<file path="src/rtl/regfile_wb_arbiter.sv">
// rtl/regfile_wb_arbiter.sv - round-robin writeback arbiter for the register file write port with pending-write scoreboard
module regfile_wb_arbiter #(
    parameter int NUM_REQ = 3,
    parameter int DATA_W  = 64,
    parameter int ADDR_W  = 5
) (
    input  logic                      clk,
    input  logic                      rst_n,
    input  logic [NUM_REQ-1:0]        req_valid,
    input  logic [NUM_REQ*ADDR_W-1:0] req_rd,
    input  logic [NUM_REQ*DATA_W-1:0] req_data,
    output logic [NUM_REQ-1:0]        req_ready,
    output logic                      rf_we,
    output logic [ADDR_W-1:0]         rf_rd,
    output logic [DATA_W-1:0]         rf_wdata,
    input  logic                      sb_set_valid,
    input  logic [ADDR_W-1:0]         sb_set_rd,
    input  logic [ADDR_W-1:0]         rs1,
    input  logic [ADDR_W-1:0]         rs2,
    output logic                      rs1_busy,
    output logic                      rs2_busy,
    output logic                      sb_err
);

    localparam int PTR_W    = (NUM_REQ > 1) ? $clog2(NUM_REQ) : 1;
    localparam int NUM_REGS = 1 << ADDR_W;

    logic [PTR_W-1:0]    ptr;
    logic [PTR_W:0]      scan_sum;
    logic [PTR_W-1:0]    scan_idx;
    logic [PTR_W-1:0]    gnt_idx;
    logic                gnt_any;
    logic [ADDR_W-1:0]   gnt_rd;
    logic [DATA_W-1:0]   gnt_data;
    logic                gnt_write;

    logic [NUM_REGS-1:0] sb;
    logic [NUM_REGS-1:0] sb_next;
    logic                set_en;
    logic                clr_hit;

    // Round-robin scan: first valid requester at or after ptr, wrapping modulo NUM_REQ
    always_comb begin
        scan_sum = '0;
        scan_idx = '0;
        gnt_idx  = '0;
        gnt_any  = 1'b0;
        for (int k = 0; k < NUM_REQ; k++) begin
            scan_sum = {1'b0, ptr} + (PTR_W+1)'(k);
            if (scan_sum >= (PTR_W+1)'(NUM_REQ)) begin
                scan_sum = scan_sum - (PTR_W+1)'(NUM_REQ);
            end
            scan_idx = scan_sum[PTR_W-1:0];
            if (!gnt_any && req_valid[scan_idx]) begin
                gnt_any = 1'b1;
                gnt_idx = scan_idx;
            end
        end
    end

    // One-hot ready and selection of the winner's index and data slices
    always_comb begin
        req_ready = '0;
        gnt_rd    = '0;
        gnt_data  = '0;
        for (int i = 0; i < NUM_REQ; i++) begin
            if (gnt_any && (gnt_idx == PTR_W'(i))) begin
                req_ready[i] = 1'b1;
                gnt_rd       = req_rd[i*ADDR_W +: ADDR_W];
                gnt_data     = req_data[i*DATA_W +: DATA_W];
            end
        end
    end

    // Writes to x0 are consumed but never reach the register file
    assign gnt_write = gnt_any && (gnt_rd != '0);

    // Pointer moves just past the requester that completed a handshake
    always_ff @(posedge clk or negedge rst_n) begin
        if (!rst_n) begin
            ptr <= '0;
        end else if (gnt_any) begin
            ptr <= (gnt_idx == PTR_W'(NUM_REQ-1)) ? '0 : gnt_idx + 1'b1;
        end
    end

    // Commit register: one rf_we pulse the cycle after each non-x0 handshake
    always_ff @(posedge clk or negedge rst_n) begin
        if (!rst_n) begin
            rf_we    <= 1'b0;
            rf_rd    <= '0;
            rf_wdata <= '0;
        end else begin
            rf_we <= gnt_write;
            if (gnt_write) begin
                rf_rd    <= gnt_rd;
                rf_wdata <= gnt_data;
            end
        end
    end

    assign set_en  = sb_set_valid && (sb_set_rd != '0);
    assign clr_hit = rf_we && (rf_rd == sb_set_rd);

    // Scoreboard next state: commit clears, issue sets, set wins on collision, x0 never busy
    always_comb begin
        sb_next = sb;
        if (rf_we) begin
            sb_next[rf_rd] = 1'b0;
        end
        if (set_en) begin
            sb_next[sb_set_rd] = 1'b1;
        end
        sb_next[0] = 1'b0;
    end

    // Scoreboard state and sticky error for issuing onto a register still pending
    always_ff @(posedge clk or negedge rst_n) begin
        if (!rst_n) begin
            sb     <= '0;
            sb_err <= 1'b0;
        end else begin
            sb <= sb_next;
            if (set_en && sb[sb_set_rd] && !clr_hit) begin
                sb_err <= 1'b1;
            end
        end
    end

    assign rs1_busy = sb[rs1];
    assign rs2_busy = sb[rs2];

endmodule

</file>
<file path="config.mk">
export PLATFORM = ihp-sg13g2
export DESIGN_NAME = regfile_wb_arbiter
export DESIGN_NICKNAME = d
export VERILOG_FILES = /design/src/rtl/regfile_wb_arbiter.sv
export SDC_FILE = /design/constraint.sdc
export NUM_CORES = 1
export LEC_CHECK = 0
export BUFFER_PORTS_ARGS = -buffer_cell sg13g2_buf_2
export CAP_MARGIN = 0
export CORE_ASPECT_RATIO = 0.6
export CORE_UTILIZATION = 50
export DETAILED_ROUTE_END_ITERATION = 8
export MAX_ROUTING_LAYER = Metal4
export PLACE_DENSITY = 0.9
export SKIP_LAST_GASP = 1
export SLEW_MARGIN = 20
export SYNTH_ARGS = -nofsm -noshare
export SYNTH_HDL_FRONTEND = slang
export SYNTH_SLANG_ARGS = --single-unit
</file>
<file path="constraint.sdc">
create_clock -name clk -period 1.99 [get_ports clk]
set_clock_uncertainty 0.1 [all_clocks]
set_input_delay 0.0995 -clock clk [delete_from_list [all_inputs] [get_ports clk]]
set_output_delay 0.0995 -clock clk [all_outputs]
set_load 0.03 [all_outputs]
</file>
* Word-level counts from Yosys, hierarchy flattened
Index checks and enable logic that the tools add are counted.
Widths: inputs -> output; s select.
** Cells by class
- Add/sub/neg operators :: 6
- Order comparisons :: 12
- Equality and inequality tests :: 3
- Multiplexer cells :: 37
- Bitwise operators :: 3
- Reduce and logical (&&, ||, !) cells :: 18
** Operator list (count)
- $mux 64 :: 3
- $mux 32 :: 2
- $and 32x32->32 :: 1
- $not 32->32 :: 1
- $or 32x32->32 :: 1
- $lt 5x6->1 const B :: 4
- $bmux 1 s5 :: 3
- $mux 5 :: 3
- $mux 1 :: 14
- $mux 2 :: 7
- $logic_and 1x1->1 :: 12
- $demux 1 s5 :: 2
- $ge 5x1->1 const B :: 2
- $reduce_bool 5->1 :: 2
- $lt 2x3->1 const B :: 3
- $bmux 1 s2 :: 3
- $ge 3x2->1 const B :: 2
- $sub 2x2->2 const B :: 3
- $eq 5x5->1 :: 1
- $add 2x1->3 const B :: 1
- $add 2x2->3 const B :: 1
- $logic_not 1->1 :: 3
- $add 2x1->2 const B :: 1
- $eq 2x1->1 const B :: 1
- other kinds (3) :: 3
** Storage, ports and cells
- Register bits after elaboration :: 104
- Output and inout port bits :: 76
- Logic and storage cells :: 85

* Depth between registers and ports, before layout
Gate-level depths: netlist of the first run.
- Word-level depth :: 18
- Mapped depth :: 11
- Gate-level depth less buffers :: 7

* Least setup slack after synthesis of the first run
No wires, ideal clock.
- Path kind :: reg2reg
- From :: register ptr[1]
- To :: register rf_wdata[55]
- Setup time :: 0.118 ns
- Data arrival time :: 1.278 ns
- Required time :: 1.772 ns
- Slack :: 0.494 ns
- Stages on the path, launching flop included :: 12
- Path buffers :: 4
- Clock period less this slack :: 1.496 ns
- Cell sequence :: dfrbpq_1 -> buf_8 -> a21o_1 -> a221oi_1 -> buf_2 -> a22oi_1 -> nand4_1 -> nor3_2 -> inv_2 -> buf_8 -> buf_16 -> mux2_1
** Between the ends
- Cells in the longest elaborated chain, start to end :: 18
** RTL lines
- from (decl) :: line 28 : logic [PTR_W-1:0] ptr;
- from (signal assigned) :: line 83 : ptr <= (gnt_idx == PTR_W'(NUM_REQ-1)) ? '0 : gnt_idx + 1'b1;
- branches (longest 18 deep; another with $add 2x1->3)
- to (signal assigned) :: line 97 : rf_wdata <= gnt_data;
- to (decl) :: line 15 : output logic [DATA_W-1:0] rf_wdata,
Several ways; the timed one is not identified. The select of a mux whose other input is x is not followed.
A chain may end at the register's enable or synchronous reset.

* Worst setup path after layout of the first run
- From :: register ptr[1]
- To :: register rf_wdata[52]
Same word-level chain as after synthesis.

==> results.json, run 1 <==
{
  "antenna_found_initial": 0,
  "insertion_delay_ns": 0.29,
  "avgSynthCellArea_um2": 17.9,
  "crit_path_start_kind": "flop",
  "area_delta_synth_final_pct": 47.8,
  "gr-usage-all-layers_pct": 20.0,
  "synth_compound_area_share_pct": 18.9,
  "seq_area_frac_synth_pct": 45.0,
  "yosysWarnings": 1,
  "worst-setup-path-type": "flop to flop",
  "routedWlPerCell_um": 36.2,
  "fp.dieH_um": 152,
  "synth_cell_types": 31,
  "holdPathEnd": "rf_wdata[14]$_DFFE_PN0P_",
  "nFillCells": 808,
  "syn-num-nets": 860,
  "slew_headroom_pct": 82.4,
  "fin_setup_tns_ns": 0,
  "num_tap_cells": 0,
  "synth_commonest_cells": "136 x o21ai_1, 104 x dfrbpq_1, 81 x mux2_1",
  "path_clk_slew_ns": 0.03,
  "synthSimpleGateAreaFrac_pct": 5.95,
  "rr_startpoint": "ptr[1]$_DFFE_PN0P_",
  "grt_start_max_net_pins": 17,
  "vias_per_cell": 6.73,
  "r2r_slack_ns": 0.08,
  "reg2reg_depth": 10,
  "clockBufferDepth": 2,
  "whs_path_depth": 4,
  "syn_area_um2": 11300,
  "initial_utilization_pct": 51.5,
  "fp.dieW_um": 229,
  "grt_pass1_vias": 7208,
  "root_buffer": "buf_8",
  "tightestPinTransition_ns": 0.441,
  "dp_hpwl_um": 26700,
  "cts_tree": "done",
  "finalCriticalPeriod_ns": 1.91,
  "cts_max_level": 4,
  "nets": 1322,
  "synth.most_common_cell": "o21ai_1",
  "grt_pass1_wl_um": 56800,
  "yosys_most_used_dff": "dfrbpq_1",
  "fmax_mhz": 523,
  "post-route-period-util_pct": 96.2,
  "dr.first_iter.drc_count": 834,
  "yosysTopAreaCell": "dfrbpq_1",
  "gp_congestion": 0.785,
  "multiInputGateArea_um2": 5160,
  "hold_path_class": "input port to flop",
  "yosys-mux-area-fraction_pct": 20.1,
  "p_leak_uw": 0.511,
  "arrival_ns": 1.99,
  "netlist.area_leader.share_pct": 45.0,
  "drv_slew": 0,
  "portBuffers": 303,
  "drt_first_pass_iters": 5,
  "regArea_um2": 5090,
  "wirelength_um": 39800,
  "n_antenna_cell": 0,
  "hold_viol": 0,
  "vdd_ir_drop_max_mv": 8.84,
  "clkSinkCount": 104,
  "drcViolationCount": 0,
  "worst-path-max-fanout": 8,
  "drive_gt1_share_pct": 31.2,
  "min_from": "req_data[142]",
  "grt-ovfl-total": 0,
  "crit_required_ns": 2.06,
  "fin_total_pwr_uw": 10000,
  "setup-violations-final": 0,
  "cap_violations": 0,
  "synth_area_leaders": "dfrbpq_1 45%, mux2_1 13%, o21ai_1 11%",
  "design.core.area_um2": 22000,
  "outcome": "complete, but fails checks",
  "vias": 7408,
  "synth_xor_area_share_pct": 0.641,
  "synth_seq_cells": 104,
  "worst_setup_path_end_kind": "flop",
  "drv_fanout": 1,
  "power_density_nw_per_um2": 600,
  "synth_comb_area_leader": "multiplexers",
  "rows": 30,
  "synth_cells": 632,
  "ant_nets": 0,
  "ios": 304,
  "numCtsBuffers": 17,
  "floorplan.die_area_um2": 34700,
  "violations": "max-fanout violations",
  "timing.rr.end": "rf_wdata[52]$_DFFE_PN0P_"
}
## cell families (layout without fill, tap and decap cells)
kind of cell	count (synthesis)	count (layout)
and+or+nand+nor	75	75
muxes	102	102
AOI/OAI and AO/OA	218	218
buffers and inverters	128	596
DFF	104	104
xor gates and xnor gates	5	5
## worst max-delay path: stages (launching register included)
cell	delay [ns]
dfrbpq_1	0.20
buf_1	0.13
and2_1	0.10
a221oi_1	0.21
buf_2	0.15
buf_4	0.13
buf_2	0.12
a22oi_1	0.06
dlygate4sd3_1	0.40
o21ai_1	0.06
mux2_1	0.13
## sequential cells by signal, summed over array words and instances, names as in the netlist
name,count
ptr,2
rf_we,1
rf_wdata,64
rf_rd,5
sb_err,1
sb,31
## worst max path at each step
stage                        from                       end  slack [ns]
6_report       ptr[1]$_DFFE_PN0P_  rf_wdata[52]$_DFFE_PN0P_        0.08
3_3_place_gp   ptr[0]$_DFFE_PN0P_   rf_wdata[6]$_DFFE_PN0P_        0.14
3_5_place_dp         req_valid[2]   rf_wdata[6]$_DFFE_PN0P_        0.09
2_1_floorplan  ptr[1]$_DFFE_PN0P_  rf_wdata[55]$_DFFE_PN0P_        0.49
4_1_cts        ptr[1]$_DFFE_PN0P_              req_ready[2]       -0.01
5_1_grt        ptr[1]$_DFFE_PN0P_  rf_wdata[30]$_DFFE_PN0P_      -0.008
## what timing repair did
action / in CTS / in global routing
setup buffers: 1 / 2
setup endpoints to repair: 3 / 57
gates resized for setup: 2 / 16
hold endpoints to repair: 62 / 0
pin swaps: 1 / 4
hold buffers: 115 / 0
## metrics by stage
stage                     cells  cell area, um2  hold slack [ns]  setup WS [ns]  util, %
after floorplan             632           11300           0.0965          0.494        -
after global placement      958           14000            0.173          0.139     63.6
after detailed placement    958           14000            0.175         0.0859     63.6
after CTS                  1099           16700        0.0000304        -0.0141     75.8
after global routing       1100           16700         0.000398       -0.00826     76.0
final                      1100           16700          0.00728         0.0763     76.0
## final cells by class
type / instances / area share (%)
multi-input cells: 400 / 30.9
repair buffers: 497 / 31.5
clock inverters: 8 / 0.260
inverters: 74 / 2.44
flip-flops and latches: 104 / 30.5
clock buffers: 17 / 4.48
## cell usage in the layout (no fill, tap or decap)
cell / netlist / layout
buf_2: 1 / 319
mux4_1: 21 / 21
nor2_1: 4 / 4
a21o_1: 5 / 5
inv_1: 73 / 81
xor2_1: 4 / 4
or3_1: 1 / 1
nand4_1: 4 / 4
buf_1: 42 / 58
nor4_1: 1 / 1
buf_8: 3 / 1
or2_1: 5 / 5
mux2_1: 81 / 81
a21oi_1: 2 / 2
nor3_2: 1 / 1
dlygate4sd3_1: 0 / 115
nand3b_1: 2 / 2
a221oi_1: 4 / 4
inv_4: 0 / 1
dfrbpq_1: 104 / 104
nor3_1: 3 / 3
nand2b_1: 8 / 8
o21ai_1: 136 / 136
xnor2_1: 1 / 1
and2_1: 4 / 4
buf_16: 5 / 16
nand2_1: 18 / 18
buf_4: 3 / 5
a22oi_1: 71 / 71
nand3_1: 12 / 12
nor2b_1: 11 / 11
or4_1: 1 / 1
## routing by layer
| metal | GRT usage [%] | vias to the layer above | routed length [um] |
|---|---|---|---|
| Metal5 | - | - | 0 |
| Metal4 | 2.60 | 0 | 4380 |
| Metal3 | 22.7 | 582 | 17600 |
| Metal2 | 34.0 | 3514 | 17900 |
| Metal1 | - | 3312 | - |
## power breakdown
part	switching (uW)	internal, uW
combinational	1940	1640
sequential	574	4060
clock	606	1210
total	3120	6910
(Power assumes the default switching activity.)
==> run 2, diff against run 1 <==
--- a/constraint.sdc
+++ b/constraint.sdc
@@ -4,2 +4,2 @@
 set_output_delay 0.0995 -clock clk [all_outputs]
-set_load 0.03 [all_outputs]
+set_load 0.05 [all_outputs]
==> results.json, run 2 (synthesized netlist as in run 1, its figures left out) <==
{
  "outcome": "complete, but fails checks",
  "violations": "max-fanout violations",
  "dr.first_iter.drc_count": 778,
  "arrival_ns": 1.98,
  "largest_reg_flops": 64,
  "root_buffer": "buf_8",
  "antenna_found_initial": 0,
  "path_clk_slew_ns": 0.03,
  "cts_max_level": 4,
  "vdd_ir_drop_max_mv": 14.6,
  "setup-violations-final": 0,
  "routedWlPerCell_um": 37.5,
  "drv_fanout": 1,
  "grt_start_max_net_pins": 17,
  "cap_violations": 0,
  "worst-path-max-fanout": 8,
  "place_area_um2": 14000,
  "dp_hpwl_um": 26800,
  "grt-ovfl-total": 0,
  "worst_setup_path_end_kind": "flop",
  "post-route-period-util_pct": 95.4,
  "gp_congestion": 0.803,
  "n_antenna_cell": 0,
  "drcViolationCount": 0,
  "ios": 304,
  "num_tap_cells": 0,
  "rows": 30,
  "crit_path_start_kind": "flop",
  "insertion_delay_ns": 0.29,
  "numCtsBuffers": 17,
  "drive_gt1_share_pct": 30.8,
  "worst-setup-path-type": "flop to flop",
  "clkSinkCount": 104,
  "final_common_cell": "buf_2",
  "top_register": "rf_wdata",
  "gr-usage-all-layers_pct": 21.2,
  "top_regs": "rf_wdata x64, sb x31, rf_rd x5",
  "hold_viol": 0,
  "floorplan.die_area_um2": 34700,
  "drv_slew": 0,
  "p_leak_uw": 0.502,
  "stdcell_area_um2": 17000,
  "nets": 1337,
  "fmax_mhz": 527,
  "fp.dieW_um": 229,
  "ant_nets": 0,
  "slew_headroom_pct": 82.2,
  "place_ws_ns": 0.113,
  "cts_tree": "done",
  "wirelength_um": 41800,
  "initial_utilization_pct": 51.5,
  "design.core.area_um2": 22000,
  "tightestPinTransition_ns": 0.445,
  "final_cell_mix": "318 x buf_2, 136 x o21ai_1, 133 x dlygate4sd3_1",
  "power_density_nw_per_um2": 621,
  "area_delta_synth_final_pct": 50.2,
  "portBuffers": 303,
  "vias": 7593,
  "grt_pass1_wl_um": 60500,
  "drt_first_pass_iters": 5,
  "fp.dieH_um": 152,
  "finalCriticalPeriod_ns": 1.90,
  "hold_path_class": "input port to flop",
  "crit_required_ns": 2.07,
  "clockBufferDepth": 2,
  "grt_pass1_vias": 7396,
  "setup_ws_ns": 0.0910,
  "vias_per_cell": 6.81
}
-- run 2: changes by cell type in the layout (fill, tap and decap cells not counted), sizes merged --
cell	delta
buf	-3
dlygate4sd3	+18
-- run 2: routing by layer --
metal   vias up  global-route usage [%]  routed length (um)
Metal1     3343                       -                   -
Metal2     3635                    38.7               19600
Metal3      615                    23.5               18100
Metal4        0                   0.899                4050
Metal5        -                       -                   0
-- run 2: final timing paths --
kind	start	endpoint	slack, ns	depth (start not counted)
max reg2reg	ptr[1]$_DFFE_PN0P_	rf_wdata[19]$_DFFE_PN0P_	0.09	8
min in group asynchronous	rst_n	rf_wdata[16]$_DFFE_PN0P_	0.31	2
max	ptr[1]$_DFFE_PN0P_	rf_wdata[19]$_DFFE_PN0P_	0.09	8
max in group asynchronous	rst_n	sb[2]$_DFF_PN0_	0.92	4
min	req_data[169]	rf_wdata[41]$_DFFE_PN0P_	0.01	4
min reg2reg	sb_err$_DFFE_PN0P_	sb_err$_DFFE_PN0P_	0.21	1
-- run 2: power by group --
part	switching, uW	internal (uW)
clock network	624	1210
registers	581	4060
logic	2410	1670
total	3610	6950
-- run 2: stage by stage --
step	total power (uW)	util (%)	instances	TNS, ns	hold WS (ns)
after floorplan	7090	-	632	0	0.0965
final	10600	77.3	1115	0	0.0138
after CTS	10300	77.1	1114	-0.00635	0.000296
after global routing	10900	77.3	1115	-0.225	0.000541
after global placement	8160	63.5	955	0	0.172
after detailed placement	8270	63.5	955	0	0.185
-- run 2: cell type report --
cell class,count,area [um2]
clock buffer,17,749
clock inverter,8,43.5
fill,791,4990
inverter,74,408
multi-input combinational,400,5160
sequential,104,5090
timing repair buffer,512,5540
-- run 2: worst max-delay path: stages (launching register included) --
cell and delay, ns:
dfrbpq_1 0.21, nand2b_1 0.09, a21oi_1 0.10, o21ai_1 0.20, buf_1 0.23, buf_1 0.23, o21ai_1 0.10, dlygate4sd3_1 0.39
mux2_1 0.12
-- run 2: timing repair --
action	in CTS	in global routing
pin swaps	1	2
hold buffers	133	0
endpoints found under the setup margin	2	52
setup buffers	1	1
hold endpoints to repair	71	0
resized for setup	1	17
==> run 3, diff against run 2 <==
- HOLD_SLACK_MARGIN: default -> 0.06
==> results.json, run 3 (synthesized netlist as in run 1, its figures left out) <==
{
  "outcome": "complete, but fails checks",
  "violations": "max-fanout violations",
  "n_antenna_cell": 0,
  "power_density_nw_per_um2": 596,
  "clockBufferDepth": 2,
  "p_leak_uw": 0.458,
  "drv_fanout": 1,
  "fp.dieW_um": 229,
  "ios": 304,
  "num_tap_cells": 0,
  "use_metal3_pct": 25.3,
  "drive_gt1_share_pct": 29.2,
  "worst-setup-path-type": "input port to flop",
  "numCtsBuffers": 17,
  "post-route-period-util_pct": 98.8,
  "grt_start_max_net_pins": 17,
  "grt_use_metal2_pct": 43.5,
  "clkSinkCount": 104,
  "design.core.area_um2": 22000,
  "cts_tree": "done",
  "finalCriticalPeriod_ns": 1.97,
  "setup_ws_ns": 0.0243,
  "drt_first_pass_iters": 7,
  "dr.first_iter.drc_count": 1069,
  "crit_required_ns": 2.07,
  "fp.dieH_um": 152,
  "fmax_mhz": 509,
  "crit_path_start_kind": "input port",
  "gp_congestion": 0.803,
  "tightestPinTransition_ns": 0.441,
  "antenna_found_initial": 0,
  "drcViolationCount": 0,
  "metal2_length_um": 22200,
  "floorplan.die_area_um2": 34700,
  "portBuffers": 303,
  "initial_utilization_pct": 51.5,
  "fin_setup_tns_ns": 0,
  "top_regs": "rf_wdata x64, sb x31, rf_rd x5",
  "grt_busiest_layer": "Metal2",
  "slew_headroom_pct": 82.4,
  "root_buffer": "buf_8",
  "worst_setup_path_end_kind": "flop",
  "grt.metal4_usage_pct": 3.51,
  "wirelength_um": 48500,
  "insertion_delay_ns": 0.29,
  "drv_slew": 0,
  "gr-usage-all-layers_pct": 24.2,
  "wl_metal3_um": 19500,
  "nets": 1416,
  "worst-path-max-fanout": 8,
  "cap_violations": 0,
  "hold_viol": 0,
  "fin_util_pct": 82.9,
  "grt-ovfl-total": 0,
  "ant_nets": 0,
  "place_ws_ns": 0.113,
  "vdd_ir_drop_max_mv": 10.9,
  "arrival_ns": 2.04,
  "grt_pass1_vias": 7958,
  "grt_pass1_wl_um": 67800,
  "routedWlPerCell_um": 40.7,
  "wl_metal4_um": 6910,
  "vias_per_cell": 7.08,
  "path_clk_slew_ns": 0.03,
  "cts_max_level": 4,
  "top_register": "rf_wdata",
  "area_delta_synth_final_pct": 61.2,
  "setup-violations-final": 0,
  "hold_path_class": "input port to flop",
  "final_common_cell": "buf_2",
  "vias": 8449,
  "final_cell_mix": "318 x buf_2, 202 x dlygate4sd3_1, 136 x o21ai_1",
  "largest_reg_flops": 64,
  "rows": 30,
  "dp_hpwl_um": 26800
}
## run 3: changes by cell type in the layout (fill, tap and decap cells not counted)
| cell | change |
|---|---|
| buf_1 | +5 |
| buf_4 | +5 |
| dlygate4sd3_1 | +69 |
| dfrbpq_1 | -1 |
| dfrbpq_2 | +1 |
## run 3: critical path, cell delays in order
cell and delay (ns):
dlygate4sd3_1 0.37, buf_2 0.10, or2_1 0.14, a221oi_1 0.20, buf_2 0.15, buf_4 0.13, buf_4 0.14, a22oi_1 0.11
dlygate4sd3_1 0.42, o21ai_1 0.06, mux2_1 0.12
## run 3: final timing paths
path | end | depth (start not counted) | start | slack [ns]
max in group asynchronous | sb[15]$_DFF_PN0_ | 4 | rst_n | 0.91
hold reg to reg | rf_wdata[28]$_DFFE_PN0P_ | 1 | rf_wdata[28]$_DFFE_PN0P_ | 0.22
setup reg to reg | rf_wdata[21]$_DFFE_PN0P_ | 10 | ptr[1]$_DFFE_PN0P_ | 0.07
min in group asynchronous | rf_wdata[16]$_DFFE_PN0P_ | 2 | rst_n | 0.32
setup / recovery | rf_wdata[21]$_DFFE_PN0P_ | 11 | req_valid[1] | 0.02
hold / removal | rf_wdata[11]$_DFFE_PN0P_ | 4 | req_data[139] | 0.05
## run 3: power breakdown
| group | internal, uW | switching, uW |
|---|---|---|
| registers | 4060 | 614 |
| logic | 1800 | 2540 |
| clock network | 1220 | 647 |
| total | 7080 | 3800 |
## run 3: cell type report
cell class                      count  area (um2)
Clock buffer                       17         749
Clock inverter                      8        43.5
Fill cell                         673        3750
Inverter                           74         408
Multi-Input combinational cell    400        5160
Sequential cell                   104        5100
Timing Repair Buffer              591        6780
## run 3: through the flow
stage	instances	hold WS (ns)	area [um2]	power, uW
5_1_grt	1194	0.0728	18200	11200
6_report	1194	0.0481	18200	10900
4_1_cts	1178	0.0117	18000	10500
2_1_floorplan	632	0.0965	11300	7090
3_5_place_dp	955	0.185	14000	8270
3_3_place_gp	955	0.172	14000	8160
## run 3: routing by layer
layer / vias to the layer above / part of all wire [%]
Metal5: - / 0
Metal4: 0 / 14
Metal3: 877 / 40
Metal2: 4073 / 46
Metal1: 3499 / -
## run 3: what timing repair did
action                     CTS  global route
setup endpoints to repair    2            69
hold buffers               197             6
resized for setup            1            28
hold endpoints to repair    93             6
pin swaps                    1             6
setup buffers                1            11
